**src/rtl/bist_pkg.sv**
```systemverilog
// ---------------------------------------------------------------------------
// bist_pkg
// Shared definitions for the BIST signature analyzer: the controller state
// encoding and the width of the response counter.
// No ports (package).
// ---------------------------------------------------------------------------
package bist_pkg;

    // Width of the response counter and of num_patterns.
    localparam int COUNT_W = 16;

    typedef logic [COUNT_W-1:0] count_t;

    // Controller states. Plain constants keep the encoding visible to older
    // tools and to anyone probing the state register in a waveform.
    localparam logic [1:0] IDLE  = 2'd0;
    localparam logic [1:0] RUN   = 2'd1;
    localparam logic [1:0] CHECK = 2'd2;
    localparam logic [1:0] DONE  = 2'd3;

endpackage

```
**src/rtl/misr_core.sv**
```systemverilog
// ---------------------------------------------------------------------------
// misr_core
// Combinational next-state function of an n-bit multiple-input signature
// register. The register shifts toward bit 0, bit 0 is fed back into every
// stage whose poly bit is set, and the response word is folded in on top.
//
// Ports:
//   sig      in  n  current signature
//   poly     in  n  feedback tap mask (top bit is implied; the top stage
//                   always receives sig[0])
//   resp     in  n  response word to fold in
//   sig_next out n  signature after absorbing resp
// ---------------------------------------------------------------------------
module misr_core #(
    parameter int n = 8
) (
    input  logic [n-1:0] sig,
    input  logic [n-1:0] poly,
    input  logic [n-1:0] resp,
    output logic [n-1:0] sig_next
);

    // The top stage is always a feedback stage, so poly[n-1] carries no
    // information; it is parked here to show it is deliberately unused.
    logic unusedPolyMsb;
    assign unusedPolyMsb = poly[n-1];

    // Each lower stage takes its upper neighbour, the gated feedback bit and
    // its own response bit; the top stage takes feedback plus response only.
    always_comb begin
        sig_next = '0;
        for (int i = 0; i < n - 1; i++) begin
            sig_next[i] = (sig[0] & poly[i]) ^ sig[i+1] ^ resp[i];
        end
        sig_next[n-1] = sig[0] ^ resp[n-1];
    end

endmodule

```
**src/rtl/bist_signature_analyzer.sv**
```systemverilog
// ---------------------------------------------------------------------------
// bist_signature_analyzer
// Compacts a stream of circuit-under-test responses into a MISR signature,
// then compares the final signature against a golden value.
//
// Ports:
//   clk          in  1   clock, all state changes on rising edge
//   rst          in  1   synchronous active-high reset
//   start        in  1   begin a run (honoured only in IDLE or DONE)
//   num_patterns in  16  responses to compact, captured on start
//   seed         in  n   initial signature, captured on start
//   poly         in  n   feedback tap mask, held stable during a run
//   golden       in  n   expected signature, sampled in CHECK
//   resp_valid   in  1   resp holds a response this cycle
//   resp         in  n   response word
//   busy         out 1   high in RUN and CHECK
//   done         out 1   high in DONE
//   pass         out 1   signature matched golden (valid while done=1)
//   signature    out n   current MISR contents
// ---------------------------------------------------------------------------
module bist_signature_analyzer
    import bist_pkg::*;
#(
    parameter int n = 8
) (
    input  logic               clk,
    input  logic               rst,
    input  logic               start,
    input  logic [COUNT_W-1:0] num_patterns,
    input  logic [n-1:0]       seed,
    input  logic [n-1:0]       poly,
    input  logic [n-1:0]       golden,
    input  logic               resp_valid,
    input  logic [n-1:0]       resp,
    output logic               busy,
    output logic               done,
    output logic               pass,
    output logic [n-1:0]       signature
);

    logic [1:0] state;
    count_t     count;
    count_t     numReg;
    logic [n-1:0] sigReg;
    logic [n-1:0] sigNext;
    logic       passReg;

    misr_core #(
        .n(n)
    ) u_misr (
        .sig      (sigReg),
        .poly     (poly),
        .resp     (resp),
        .sig_next (sigNext)
    );

    // Controller, response counter and signature register. The run ends on
    // the edge that absorbs response number num_patterns-1 (counting from
    // zero), so the counter never has to hold num_patterns itself and a
    // run of 16'hFFFF responses never wraps before the terminal compare.
    // A zero-length run skips RUN entirely and compares the seed.
    always_ff @(posedge clk) begin
        if (rst) begin
            state   <= IDLE;
            count   <= '0;
            numReg  <= '0;
            sigReg  <= '0;
            passReg <= 1'b0;
        end else begin
            case (state)
                IDLE, DONE: begin
                    if (start) begin
                        sigReg  <= seed;
                        count   <= '0;
                        numReg  <= num_patterns;
                        passReg <= 1'b0;
                        state   <= (num_patterns == '0) ? CHECK : RUN;
                    end
                end
                RUN: begin
                    if (resp_valid) begin
                        sigReg <= sigNext;
                        count  <= count + count_t'(1);
                        if (count == numReg - count_t'(1)) begin
                            state <= CHECK;
                        end
                    end
                end
                CHECK: begin
                    passReg <= (sigReg == golden);
                    state   <= DONE;
                end
                default: state <= IDLE;
            endcase
        end
    end

    // Status outputs are pure decodes of the state register.
    always_comb begin
        busy      = (state == RUN) || (state == CHECK);
        done      = (state == DONE);
        pass      = passReg;
        signature = sigReg;
    end

endmodule

```
**config.mk**
```make
export PLATFORM = asap7
export DESIGN_NAME = bist_signature_analyzer
export DESIGN_NICKNAME = d
export VERILOG_FILES = /design/src/rtl/bist_pkg.sv /design/src/rtl/misr_core.sv /design/src/rtl/bist_signature_analyzer.sv
export SDC_FILE = /design/constraint.sdc
export NUM_CORES = 1
export LEC_CHECK = 0
export BUFFER_PORTS_ARGS = -buffer_cell BUFx2_ASAP7_75t_R
export CAP_MARGIN = 20
export CORE_MARGIN = 1
export CORE_UTILIZATION = 45
export CORNER = WC
export CTS_BUF_LIST = BUFx16f_ASAP7_75t_R
export DETAILED_ROUTE_END_ITERATION = 12
export PLACE_DENSITY = 0.71
export SLEW_MARGIN = 20
export SYNTH_ARGS = -nofsm -noshare
export SYNTH_HDL_FRONTEND = slang
export SYNTH_SLANG_ARGS = --single-unit
```
**constraint.sdc**
```tcl
# times in ps, capacitances in fF
create_clock -name clk -period 493 [get_ports clk]
set_input_delay 123.25 -clock clk [delete_from_list [all_inputs] [get_ports clk]]
set_output_delay 123.25 -clock clk [all_outputs]
set_load 5 [all_outputs]
```
Yosys cells after proc, flatten, opt, wreduce, memory -nomap -nowiden --
Index checks and enable logic that the tools add are counted.
Operators by class: add/sub/neg operators 2, eq/ne operators 8, mux-type cells 13, bitwise operators 22, reductions and logical operators 10
Operators with widths (count):
- $mux W16 | 2
- $pmux W16 S2 | 1
- $add A16 B1 Y16 const B | 1
- $eq A16 B16 Y1 | 1
- $logic_not A16 Y1 | 1
- $mux W8 | 2
- $pmux W8 S2 | 1
- $sub A16 B1 Y16 const B | 1
- $xor A1 B1 Y1 | 15
- $eq A8 B8 Y1 | 1
- $mux W2 | 4
- $and A1 B1 Y1 | 7
- $ne A2 B2 Y1 const B | 3
- $pmux W2 S3 | 1
- $reduce_and A3 Y1 | 2
- $eq A2 B2 Y1 const B | 2
- $reduce_and A2 Y1 | 2
- $reduce_bool A2 Y1 | 2
- $eq A2 B1 Y1 const B | 1
- $logic_not A2 Y1 | 1
- $pmux W1 S2 | 1
- $reduce_or A2 Y1 | 1
- $logic_or A1 B1 Y1 | 1
- $mux W1 | 1
Storage, ports and cells: register bits after elaboration 43, input port bits 52, output and inout port bits 11, word-level logic and storage cells 60

Longest topological paths before layout --
Gate-level depths: netlist (run 1).
depth after elaboration 5, gate-level depth with buffers 9, depth with buffers taken out 8

Modules after synthesis --
Synthesis (run 1) repeated with hierarchy kept, for this count alone.
Unflattened totals: cells, all modules 343, area, all modules 44.629 sq um
By module, submodules not included:
- bist_signature_analyzer | times used 1, cells an instance 321, area each 41.407 sq um, seq. area each 12.539 sq um
- misr_core | times used 1, cells an instance 22, area each 3.222 sq um, seq. area each 0.000 sq um

Worst setup path after synthesis (run 1) --
No wires, ideal clock.
path type register -> register, start reg numReg[0], end reg state[1], library setup time 9.2 ps, arrival 491.4 ps, required time 483.8 ps, path slack -7.6 ps, stages on the path, launching flop included 9, buffers on the path 1, clock period less this slack 500.6 ps, cells stage by stage DFFHQNx1 > AND4x1 > BUFx3 > AND3x1 > XNOR2x2 > OA211x2 > AND5x2 > OA221x2 > AO21x2
On the way: word-level cells in the longest chain between the ends 4
RTL lines:
- start, declared | RTL line bist_signature_analyzer.sv:43 | count_t numReg;
- start signal, assigned | RTL line bist_signature_analyzer.sv:75 | numReg <= num_patterns;
- $sub A16 B1 Y16 | RTL line bist_signature_analyzer.sv:84 | if (count == numReg - count_t'(1)) begin
- $eq A16 B16 Y1 | RTL line bist_signature_analyzer.sv:84
- $ne A2 B2 Y1 (no line)
- $reduce_and A3 Y1 (no line)
- end signal, assigned | RTL line bist_signature_analyzer.sv:77 | state <= (num_patterns == '0) ? CHECK : RUN;
- end, declared | RTL line bist_signature_analyzer.sv:41 | logic [1:0] state;
No other way between the ends. A chain may end at the register's enable or synchronous reset.

Worst setup path in the final report (run 1) --
Same ends and word-level chain as after synthesis.

==> results of run 1 <==
[worst max-delay path, cell delays in order, from the launching register on]
cell and delay (ps):
DFFHQNx1 78, AND4x1 65, BUFx6f 41, AND3x1 40, XNOR2x2 53, OA211x2 57
AND5x2 42, OA221x2 51, AO21x2 38
[cell type report]
type	count	area, um^2
fill	501	41.06
multi-input combinational	229	26.26
inverter	21	0.9331
clock inverter	3	0.1895
timing repair buffer	84	6.211
tap	70	2.041
sequential	43	12.54
clock buffer	5	1.604
[metal layers]
metal	global-route usage, %	wire (um)	vias up
M1	-	-	1228
M2	16.80	340	1601
M3	15.02	389	136
M4	2.601	78	15
M5	1.561	13	0
M6	0	0	0
M7	0	0	-
[power groups by stage]
stage | Clock, mW | Combinational [mW] | Sequential, mW
final | 0.0883 | 0.159 | 0.111
after global routing | 0.0916 | 0.167 | 0.112
after CTS | 0.0887 | 0.160 | 0.111
after detailed placement | 0 | 0.159 | 0.113
after global placement | 0 | 0.158 | 0.113
after floorplan | 0 | 0.136 | 0.114
[cells in the mapped netlist, types with 2 or more instances]
library cell and n:
MAJx2 2, AO32x1 2, AND4x2 4, OA21x2 13, AND2x2 20, OR3x1 10, AOI211x1 3, AND3x1 25
OA211x2 19, AND4x1 2, AND5x1 4, AND5x2 2, AO22x1 6, XNOR2x2 26, NAND2x1 26, OR4x1 7
OR5x1 4, DFFHQNx1 43, NOR2x1 10, OAI21x1 5, XOR2x2 22, AO21x1 8, OR2x2 4, BUFx2 30
AOI21x1 2, INVx1 20
[worst paths after layout]
path | startpoint | endpoint | cells after the start
hold / removal | pass$_SDFFE_PP0P_ | pass$_SDFFE_PP0P_ | 2
setup reg to reg | numReg[0]$_SDFFE_PP0P_ | state[1]$_SDFFE_PP0P_ | 8
setup / recovery | numReg[0]$_SDFFE_PP0P_ | state[1]$_SDFFE_PP0P_ | 8
hold reg to reg | pass$_SDFFE_PP0P_ | pass$_SDFFE_PP0P_ | 2
[flip-flops by register name (all words and copies together), names as in the netlist]
| signal | count |
|---|---|
| numReg | 16 |
| signature | 8 |
| pass | 1 |
| state | 2 |
| count | 16 |
[cells by family after synthesis]
logic type	after synthesis	synth area share [%]
xor gates and xnor gates	48	18.28
AOI/OAI and AO/OA	61	16.82
buffers and inverters	53	7.892
DFF	43	29.77
adders and majority gates	2	0.6231
and+or+nand+nor	118	26.62
==> out/metrics.csv, run 1 <==
metric;value;unit
ctsRootBufferMaster;BUFx16f;
drive_gt1_share;53.51;%
ios;63;
cp.required;543;ps
cp-start-kind;flop;
power_density;7207;nW/um^2
internal_power;244.7;uW
wirelength;821;um
worst_slew_pin_slew;129.0;ps
grt_pass1_vias;2919;
die_h;11.67;um
drt-initial-drc-count;31;
p_sw_share;31.63;%
min_period;475.1;ps
cts_setup_buffers;0;
dp_hpwl;651.9;um
stdcell_area;49.78;um^2
hold_buffers;0;
avgSynthCellArea;0.1296;um^2
worst_hold_slack;102.9;ps
p_clk_share;24.6;%
power.leakage;598.5;nW
numCtsBuffers;5;
finalNonFillerCells;455;
ys_types;32;
synth_fp_nets;377;
clock_latency;56;ps
dp_cells;447;
p_comb_share;44.4;%
htreeDepth;2;
initial_utilization;46.37;%
cts_tree;built;
area_delta_synth_final;18.17;%
layout_common_cells;82 x BUFx2, 43 x DFFHQNx1, 26 x XNOR2x2, 26 x NAND2x1, 25 x AND3x1;
synth_area_leader_cell;DFFHQNx1;
die-area;136.3;um^2
overflow;0;
reg2reg_slack;18;ps
yosysTopAreaCellShare;29.77;%
setup_viol;0;
hold_viol;0;
synthCells;325;
avgRoutedWirePerCell;1.804;um
path_max_fanout;11;
power_frac_seq;31.0;%
fmax;2.105;GHz
core_area;90.83;um^2
die_w;11.67;um
critPathArrivalTime;525;ps
routabilityCongestion;0.5440;
fin_ws;17.87;ps
synth_ff_type;DFFHQNx1;
cts.sinks;43;
crit_type;flop to flop;
preCtsSetupSlack;17.75;ps
mappedNetlistArea;42.12;um^2
tns;0;ps
hp-class;flop to flop;
ir_drop;0.002271;V
max_cap_violations;0;
post-route-period-util;96.38;%
nets;436;
num_rows;35;
cts_resized;0;
path_clk_slew;16;ps
slew_headroom;59.69;%
synthTopCellsByArea;DFFHQNx1 30%, XNOR2x2 9.9%, XOR2x2 8.4%;
grt_usage;7.428;%
final_common_cell;BUFx2;
power.total;358.7;uW
port_buffers;61;
async_flop_share;0;%
antennaDiodeCount;0;
end_kind;flop;
grt_pass1_wl;1317;um
clockBufferDepth;2;
ys_warn_count;1;
dpl-instance-area;47.98;um^2
ant_nets;0;
grt_max_degree;31;
firstDrtPassIters;3;
drcViolationCount;0;
avgViaCountPerCell;6.549;
seq_area_frac_synth;29.77;%
fin_util;54.80;%
yosys_register_bits;43;
outcome;finished, final reports clean;
p_switching;113.5;uW
fin_skew;3.162;ps
finalMaxSlewViolations;0;
route.vias.total;2980;
rsz0062_at_grt;false;
No activity file was read; power rests on OpenSTA's default activity.
==> inputs of run 2 (changes only) <==
--- a/config.mk
+++ b/config.mk
@@ -7,13 +7,14 @@
 export LEC_CHECK = 0
 export BUFFER_PORTS_ARGS = -buffer_cell BUFx2_ASAP7_75t_R
 export CAP_MARGIN = 20
+export CELL_PAD_IN_SITES_DETAIL_PLACEMENT = 0
+export CELL_PAD_IN_SITES_GLOBAL_PLACEMENT = 1
 export CORE_MARGIN = 1
-export CORE_UTILIZATION = 45
+export CORE_UTILIZATION = 40
 export CORNER = WC
 export CTS_BUF_LIST = BUFx16f_ASAP7_75t_R
 export DETAILED_ROUTE_END_ITERATION = 12
-export PLACE_DENSITY = 0.71
-export SLEW_MARGIN = 20
+export PLACE_DENSITY_LB_ADDON = 0.1
 export SYNTH_ARGS = -nofsm -noshare
 export SYNTH_HDL_FRONTEND = slang
 export SYNTH_SLANG_ARGS = --single-unit
==> constraint.sdc (replaced) <==
# times in ps, capacitances in fF
create_clock -name clk -period 382 [get_ports clk]
set_input_delay 95.5 -clock clk [delete_from_list [all_inputs] [get_ports clk]]
set_output_delay 95.5 -clock clk [all_outputs]
set_load 5 [all_outputs]
==> run 2 against run 1 <==
  * The flow now finishes with violations (setup timing)
  * Combinational power up 56%
  * Critical path depth did not move
  * First-iteration DRC count decreased by 6.5%
  * Cell area increased by 12%
  * Maximum frequency rose by 3.1%
  * Global-route usage about the same
  * Largest cell class unchanged
  * Highest routed layer unchanged
==> out/metrics.csv, run 2 (synthesis results as in run 1) <==
metric;value;unit;change
wirelength;924;um;was 821 um
die_h;12.26;um;was 11.67 um
worst_slew_pin_slew;90.71;ps;was 129.0 ps
die_w;12.26;um;was 11.67 um
setup_viol;12;;was 0
layout_common_cells;122 x BUFx2, 43 x DFFHQNx1, 26 x XNOR2x2, 25 x NAND2x1, 24 x AND3x1;;was 82 x BUFx2, 43 x DFFHQNx1, 26 x XNOR2x2, 26 x NAND2x1, 25 x AND3x1
routabilityCongestion;0.5607;;was 0.5440
preCtsSetupSlack;-87.11;ps;was 17.75 ps
finalNonFillerCells;517;;was 455
fin_skew;3.191;ps;was 3.162 ps
max_cap_violations;0;;unchanged
drt-initial-drc-count;29;;was 31
slew_headroom;71.65;%;was 59.69%
cp.required;434;ps;was 543 ps
outcome;finished with violations;;was finished, final reports clean
rr_endpoint;state[1]$_SDFFE_PP0P_;;unchanged
crit_buf_inv;1;;unchanged
htreeDepth;2;;unchanged
grt_pass1_wl;1442;um;was 1317 um
ctsRootBufferMaster;BUFx16f;;unchanged
crit_chain;AND4x2, BUFx6f, AND3x1, XNOR2x2, OA211x2, AND5x2, OA221x2, AO21x2;;was AND4x1, BUFx6f, AND3x1, XNOR2x2, OA211x2, AND5x2, OA221x2, AO21x2
core_area;102.0;um^2;was 90.83 um^2
drive_gt1_share;61.17;%;was 53.51%
port_buffers;61;;unchanged
cts.sinks;43;;unchanged
fin_ws;-78.99;ps;was 17.87 ps
fill_cells;579;;was 501
grt_usage;7.453;%;was 7.428%
fin_util;54.47;%;was 54.80%
cp_slowest_cell;DFFHQNx1;;unchanged
reg2reg_slack;-79;ps;was 18 ps
end_kind;flop;;unchanged
initial_utilization;41.31;%;was 46.37%
power_density;9044;nW/um^2;was 7207 nW/um^2
route.vias.total;3296;;was 2980
nets;495;;was 436
post-route-period-util;120.7;%;was 96.38%
grt_pass1_vias;3126;;was 2919
num_rows;37;;was 35
avgRoutedWirePerCell;1.787;um;was 1.804 um
clockBufferDepth;2;;unchanged
antennaDiodeCount;0;;unchanged
hold_viol;0;;unchanged
tns;-311.4;ps;was 0 ps
use_m4;1.978;%;was 2.601%
worst_hold_slack;82.05;ps;was 102.9 ps
whs_endpoint;count[12]$_SDFFE_PP0P_;;was pass$_SDFFE_PP0P_
drcViolationCount;0;;unchanged
power.leakage;718.5;nW;was 598.5 nW
path_max_fanout;7;;was 11
avgViaCountPerCell;6.375;;was 6.549
finalMaxSlewViolations;0;;unchanged
overflow;0;;unchanged
grt_busiest_layer;M2;;unchanged
worstReg2RegStart;numReg[0]$_SDFFE_PP0P_;;unchanged
ios;63;;unchanged
numCtsBuffers;5;;unchanged
dp_cells;496;;was 447
reg2regPathDepth;8;;unchanged
cts_tree;built;;unchanged
dp_hpwl;722.3;um;was 651.9 um
violations;setup timing;;
ant_nets;0;;unchanged
fmax;2.169;GHz;was 2.105 GHz
rsz0062_at_grt;true;;was false
crit_type;flop to flop;;unchanged
hp-class;primary input to flop;;was flop to flop
cp-start-kind;flop;;unchanged
max_stage_delay;78;ps;about the same
firstDrtPassIters;3;;unchanged
area_delta_synth_final;31.84;%;was 18.17%
final_common_cell;BUFx2;;unchanged
grt_util_m3;13.87;%;was 15.02%
path_clk_slew;15;ps;was 16 ps
grt_use_m2;18.25;%;was 16.80%
critPathArrivalTime;513;ps;was 525 ps
whs_path_depth;2;;unchanged
grt_max_degree;31;;unchanged
crit_family;simple AND/OR/NAND/NOR gates;;unchanged
clock_latency;56;ps;about the same
hold_start;rst;;was pass$_SDFFE_PP0P_
ir_drop;0.003260;V;was 0.002271 V
die-area;150.3;um^2;was 136.3 um^2
min_period;461.0;ps;was 475.1 ps
run 2: changes by cell type in the layout (fill, tap and decap cells not counted), moves of 3 or more:
| cell | previous run | this run |
|---|---|---|
| BUFx3 | 1 | 11 |
| INVx1 | 21 | 18 |
| BUFx2 | 82 | 122 |
| BUFx6f | 1 | 7 |
run 2: through the flow:
step | instance area, um^2 | total power, mW
after floorplan | 42.70 | 0.3308
after global placement | 51.76 | 0.3690
after detailed placement | 51.76 | 0.3695
after CTS | 54.14 | 0.4889
after global routing | 55.54 | 0.5191
final | 55.54 | 0.5022
run 2: where the power goes:
group          internal (mW)  total, mW  leakage [nW]  switching, mW
sequential             0.131      0.143           115         0.0118
clock                 0.0715      0.111          36.8         0.0397
combinational          0.144      0.248           567          0.104
total                  0.346      0.502           718          0.156
run 2: worst register-to-register path, stage delays in order (launching register included):
cell      delay, ps
DFFHQNx1         78
AND4x2           65
BUFx6f           34
AND3x1           39
XNOR2x2          53
OA211x2          57
AND5x2           43
OA221x2          51
AO21x2           38
run 2: per-layer routing:
layer / routed length, um / vias up / share of wire, %
M1: - / 1345 / -
M6: 0 / 0 / 0
M2: 412 / 1793 / 45
M4: 55 / 35 / 6.0
M3: 422 / 123 / 46
M7: 0 / - / 0
M5: 33 / 0 / 3.6
run 2: timing repair:
item / CTS / global route
setup buffers: 4 / 11
hold buffers: 0 / 0
endpoints found under the setup margin: 16 / 34
cloned: 0 / 3
gates resized for setup: 19 / 15
pin swaps: 15 / 11
run 2: layout make-up:
cell class / count / area, um^2 / share of cell area, %
Clock buffer: 5 / 1.604 / 2.888
Timing Repair Buffer: 143 / 11.50 / 20.71
Inverter: 21 / 0.9914 / 1.785
Multi-Input combinational cell: 229 / 26.62 / 47.94
Tap cell: 74 / 2.158 / 3.886
Sequential cell: 43 / 12.54 / 22.58
Clock inverter: 2 / 0.1166 / 0.2100
run 2: worst max path at each step:
stage,start,end,slack (ps),cells after the start
2_1_floorplan,numReg[0]$_SDFFE_PP0P_,state[1]$_SDFFE_PP0P_,-106,8
3_3_place_gp,numReg[0]$_SDFFE_PP0P_,state[1]$_SDFFE_PP0P_,-86,8
3_5_place_dp,numReg[0]$_SDFFE_PP0P_,state[1]$_SDFFE_PP0P_,-87,8
4_1_cts,numReg[0]$_SDFFE_PP0P_,state[1]$_SDFFE_PP0P_,-81,8
5_1_grt,numReg[0]$_SDFFE_PP0P_,state[1]$_SDFFE_PP0P_,-93,8
6_report,numReg[0]$_SDFFE_PP0P_,state[1]$_SDFFE_PP0P_,-79,8
==> inputs of run 3 (changes only) <==
--- a/config.mk
+++ b/config.mk
@@ -5,6 +5,7 @@
 export SDC_FILE = /design/constraint.sdc
 export NUM_CORES = 1
 export LEC_CHECK = 0
+export ABC_AREA = 1
 export BUFFER_PORTS_ARGS = -buffer_cell BUFx2_ASAP7_75t_R
 export CAP_MARGIN = 20
 export CELL_PAD_IN_SITES_DETAIL_PLACEMENT = 0
==> run 3 against run 2 <==
  * The run still ends with setup timing unresolved
  * Critical path depth up 2
  * Highest routed layer unchanged
  * Via count up 6.3%
  * Non-clock buffer count up 8
  * Flip-flop and latch count unchanged
  * Global-route usage up 0.14 points
  * Combinational power down 31%
==> out/metrics.csv, run 3 <==
metric;value;unit;change
outcome;finished with violations;;unchanged
violations;setup timing;;unchanged
dp_cells;572;;was 496
num_rows;39;;was 37
nets;570;;was 495
route.vias.total;3505;;was 3296
hp-class;primary input to flop;;unchanged
fin_skew;3.020;ps;was 3.191 ps
power.leakage;770.5;nW;was 718.5 nW
numCtsBuffers;5;;unchanged
slew_headroom;73.54;%;was 71.65%
drcViolationCount;0;;unchanged
cts_tree;built;;unchanged
fin_ws;-33.72;ps;was -78.99 ps
routabilityCongestion;0.5451;;was 0.5607
htreeDepth;2;;unchanged
core_area;112.0;um^2;was 102.0 um^2
synthCells;373;;was 325
layout_common_cells;123 x BUFx2, 46 x INVx1, 45 x NAND2x1, 43 x DFFHQNx1, 28 x XOR2x2;;was 122 x BUFx2, 43 x DFFHQNx1, 26 x XNOR2x2, 25 x NAND2x1, 24 x AND3x1
synth_fp_nets;425;;was 377
power_density;6518;nW/um^2;was 9044 nW/um^2
worst_hold_slack;75.23;ps;was 82.05 ps
synth_common_cells;51 x INVx1, 51 x NAND2x1, 43 x DFFHQNx1;;was 43 x DFFHQNx1, 30 x BUFx2, 26 x NAND2x1, 26 x XNOR2x2, 25 x AND3x1
whs_endpoint;numReg[3]$_SDFFE_PP0P_;;was count[12]$_SDFFE_PP0P_
drt-m2-wl;431;um;was 412 um
wirelength;980;um;was 924 um
wl_m4;43;um;was 55 um
path_clk_slew;16;ps;was 15 ps
power.total;404.3;uW;was 502.2 uW
seq_area_frac_synth;27.29;%;was 29.77%
ys_warn_count;1;;unchanged
avgRoutedWirePerCell;1.647;um;was 1.787 um
finalNonFillerCells;595;;was 517
reg2reg_slack;-34;ps;was -79 ps
clock_latency;57;ps;was 56 ps
ios;63;;unchanged
synthTopCellsByArea;DFFHQNx1 27%, XOR2x2 9.8%, NAND2x1 9.7%;;was DFFHQNx1 30%, XNOR2x2 9.9%, XOR2x2 8.4%
grt_max_degree;24;;was 31
avgSynthCellArea;0.1232;um^2;was 0.1296 um^2
reg2regPathDepth;10;;was 8
ctsRootBufferMaster;BUFx16f;;unchanged
overflow;0;;unchanged
rr_endpoint;state[1]$_SDFFE_PP0P_;;unchanged
finalMaxSlewViolations;0;;unchanged
crit_family;simple AND/OR/NAND/NOR gates;;unchanged
whs_path_depth;3;;was 2
antennaDiodeCount;0;;unchanged
crit_cells;10;;was 8
dp_hpwl;814.4;um;was 722.3 um
setup_viol;11;;was 12
synth_ff_type;DFFHQNx1;;unchanged
clockBufferDepth;2;;unchanged
mappedNetlistArea;45.94;um^2;was 42.12 um^2
crit_buf_inv;0;;was 1
tns;-163.4;ps;was -311.4 ps
m3_length;461;um;was 422 um
die_w;12.72;um;was 12.26 um
worst_slew_pin_slew;84.67;ps;was 90.71 ps
avgViaCountPerCell;5.891;;was 6.375
rsz0062_at_grt;true;;unchanged
critPathArrivalTime;450;ps;was 513 ps
stdcell_area;62.02;um^2;was 55.54 um^2
hold_start;num_patterns[3];;was rst
cp.required;416;ps;was 434 ps
firstDrtPassIters;3;;unchanged
grt_pass1_wl;1576;um;was 1442 um
yosysTopAreaCellShare;27.29;%;was 29.77%
ant_nets;0;;unchanged
initial_utilization;41.01;%;was 41.31%
path_max_fanout;5;;was 7
async_flop_share;0;%;unchanged
die-area;161.7;um^2;was 150.3 um^2
ir_drop;0.003050;V;was 0.003260 V
ys_types;36;;was 32
drive_gt1_share;52.80;%;was 61.17%
dpl-instance-area;57.84;um^2;was 51.76 um^2
min_period;415.7;ps;was 461.0 ps
end_kind;flop;;unchanged
final_common_cell;BUFx2;;unchanged
drt-initial-drc-count;53;;was 29
area_delta_synth_final;35.00;%;was 31.84%
cp-start-kind;flop;;unchanged
post-route-period-util;108.8;%;was 120.7%
port_buffers;61;;unchanged
die_h;12.72;um;was 12.26 um
fmax;2.405;GHz;was 2.169 GHz
grt_pass1_vias;3503;;was 3126
worstReg2RegStart;numReg[1]$_SDFFE_PP0P_;;was numReg[0]$_SDFFE_PP0P_
fin_util;55.37;%;was 54.47%
crit_type;flop to flop;;unchanged
max_stage_delay;90;ps;was 78 ps
grt_usage;7.593;%;was 7.453%
max_cap_violations;0;;unchanged
preCtsSetupSlack;-44.02;ps;was -87.11 ps
yosys_register_bits;43;;unchanged
cts.sinks;43;;unchanged
cp_slowest_cell;DFFHQNx1;;unchanged
crit_chain;NAND2x2, NOR2x2, NAND2x2, NOR3x1, XOR2x2, NOR2x1, NAND2x1, OAI21x1, NAND2x1, AOI21x1;;was AND4x2, BUFx6f, AND3x1, XNOR2x2, OA211x2, AND5x2, OA221x2, AO21x2
hold_viol;0;;unchanged
synth_area_leader_cell;DFFHQNx1;;unchanged
run 3: repair_timing:
item / 4_1_cts / 5_1_grt
pin swaps: 12 / 15
hold buffers: 0 / 0
setup buffers: 6 / 10
setup endpoints to repair: 17 / 24
gates resized for setup: 17 / 26
gates cloned: 1 / 0
run 3: layout make-up:
cell class / count / area [um^2]
tap: 78 / 2.274
inverter: 55 / 2.654
fill: 629 / 49.99
clock inverter: 1 / 0.04374
multi-input combinational: 262 / 30.71
clock buffer: 5 / 1.604
sequential: 43 / 12.54
timing repair buffer: 151 / 12.20
run 3: worst reg2reg max path, stage by stage (launching register included):
cell and delay, ps:
DFFHQNx1 90, NAND2x2 39, NOR2x2 46, NAND2x2 36
NOR3x1 33, XOR2x2 50, NOR2x1 19, NAND2x1 16
OAI21x1 27, NAND2x1 19, AOI21x1 18
run 3: cell families after synthesis:
kind of cell	count (synthesis)	synth area share (%)
AO/OA/AOI/OAI	92	22.34
XOR/XNOR	36	12.63
buffers and inverters	69	7.775
flip-flops	43	27.29
AND/OR/NAND/NOR	133	29.96
run 3: worst max-delay path by stage:
stage | endpoint | from
4_1_cts | state[1]$_SDFFE_PP0P_ | numReg[1]$_SDFFE_PP0P_
2_1_floorplan | state[1]$_SDFFE_PP0P_ | numReg[1]$_SDFFE_PP0P_
5_1_grt | state[1]$_SDFFE_PP0P_ | numReg[0]$_SDFFE_PP0P_
3_5_place_dp | state[1]$_SDFFE_PP0P_ | numReg[0]$_SDFFE_PP0P_
3_3_place_gp | state[1]$_SDFFE_PP0P_ | numReg[2]$_SDFFE_PP0P_
6_report | state[1]$_SDFFE_PP0P_ | numReg[1]$_SDFFE_PP0P_
run 3: per-layer routing:
layer  global-route usage, %  share of wire [%]
M7                         0                  0
M6                         0                  0
M5                     2.370                4.4
M4                     2.417                4.4
M3                     14.78                 47
M2                     17.59                 44
run 3: power by group:
part | total, mW | internal [mW] | switching (mW) | leakage (nW)
combinational | 0.170 | 0.0845 | 0.0845 | 619
clock | 0.110 | 0.0708 | 0.0389 | 35.7
sequential | 0.125 | 0.118 | 0.00677 | 115
total | 0.404 | 0.273 | 0.130 | 770
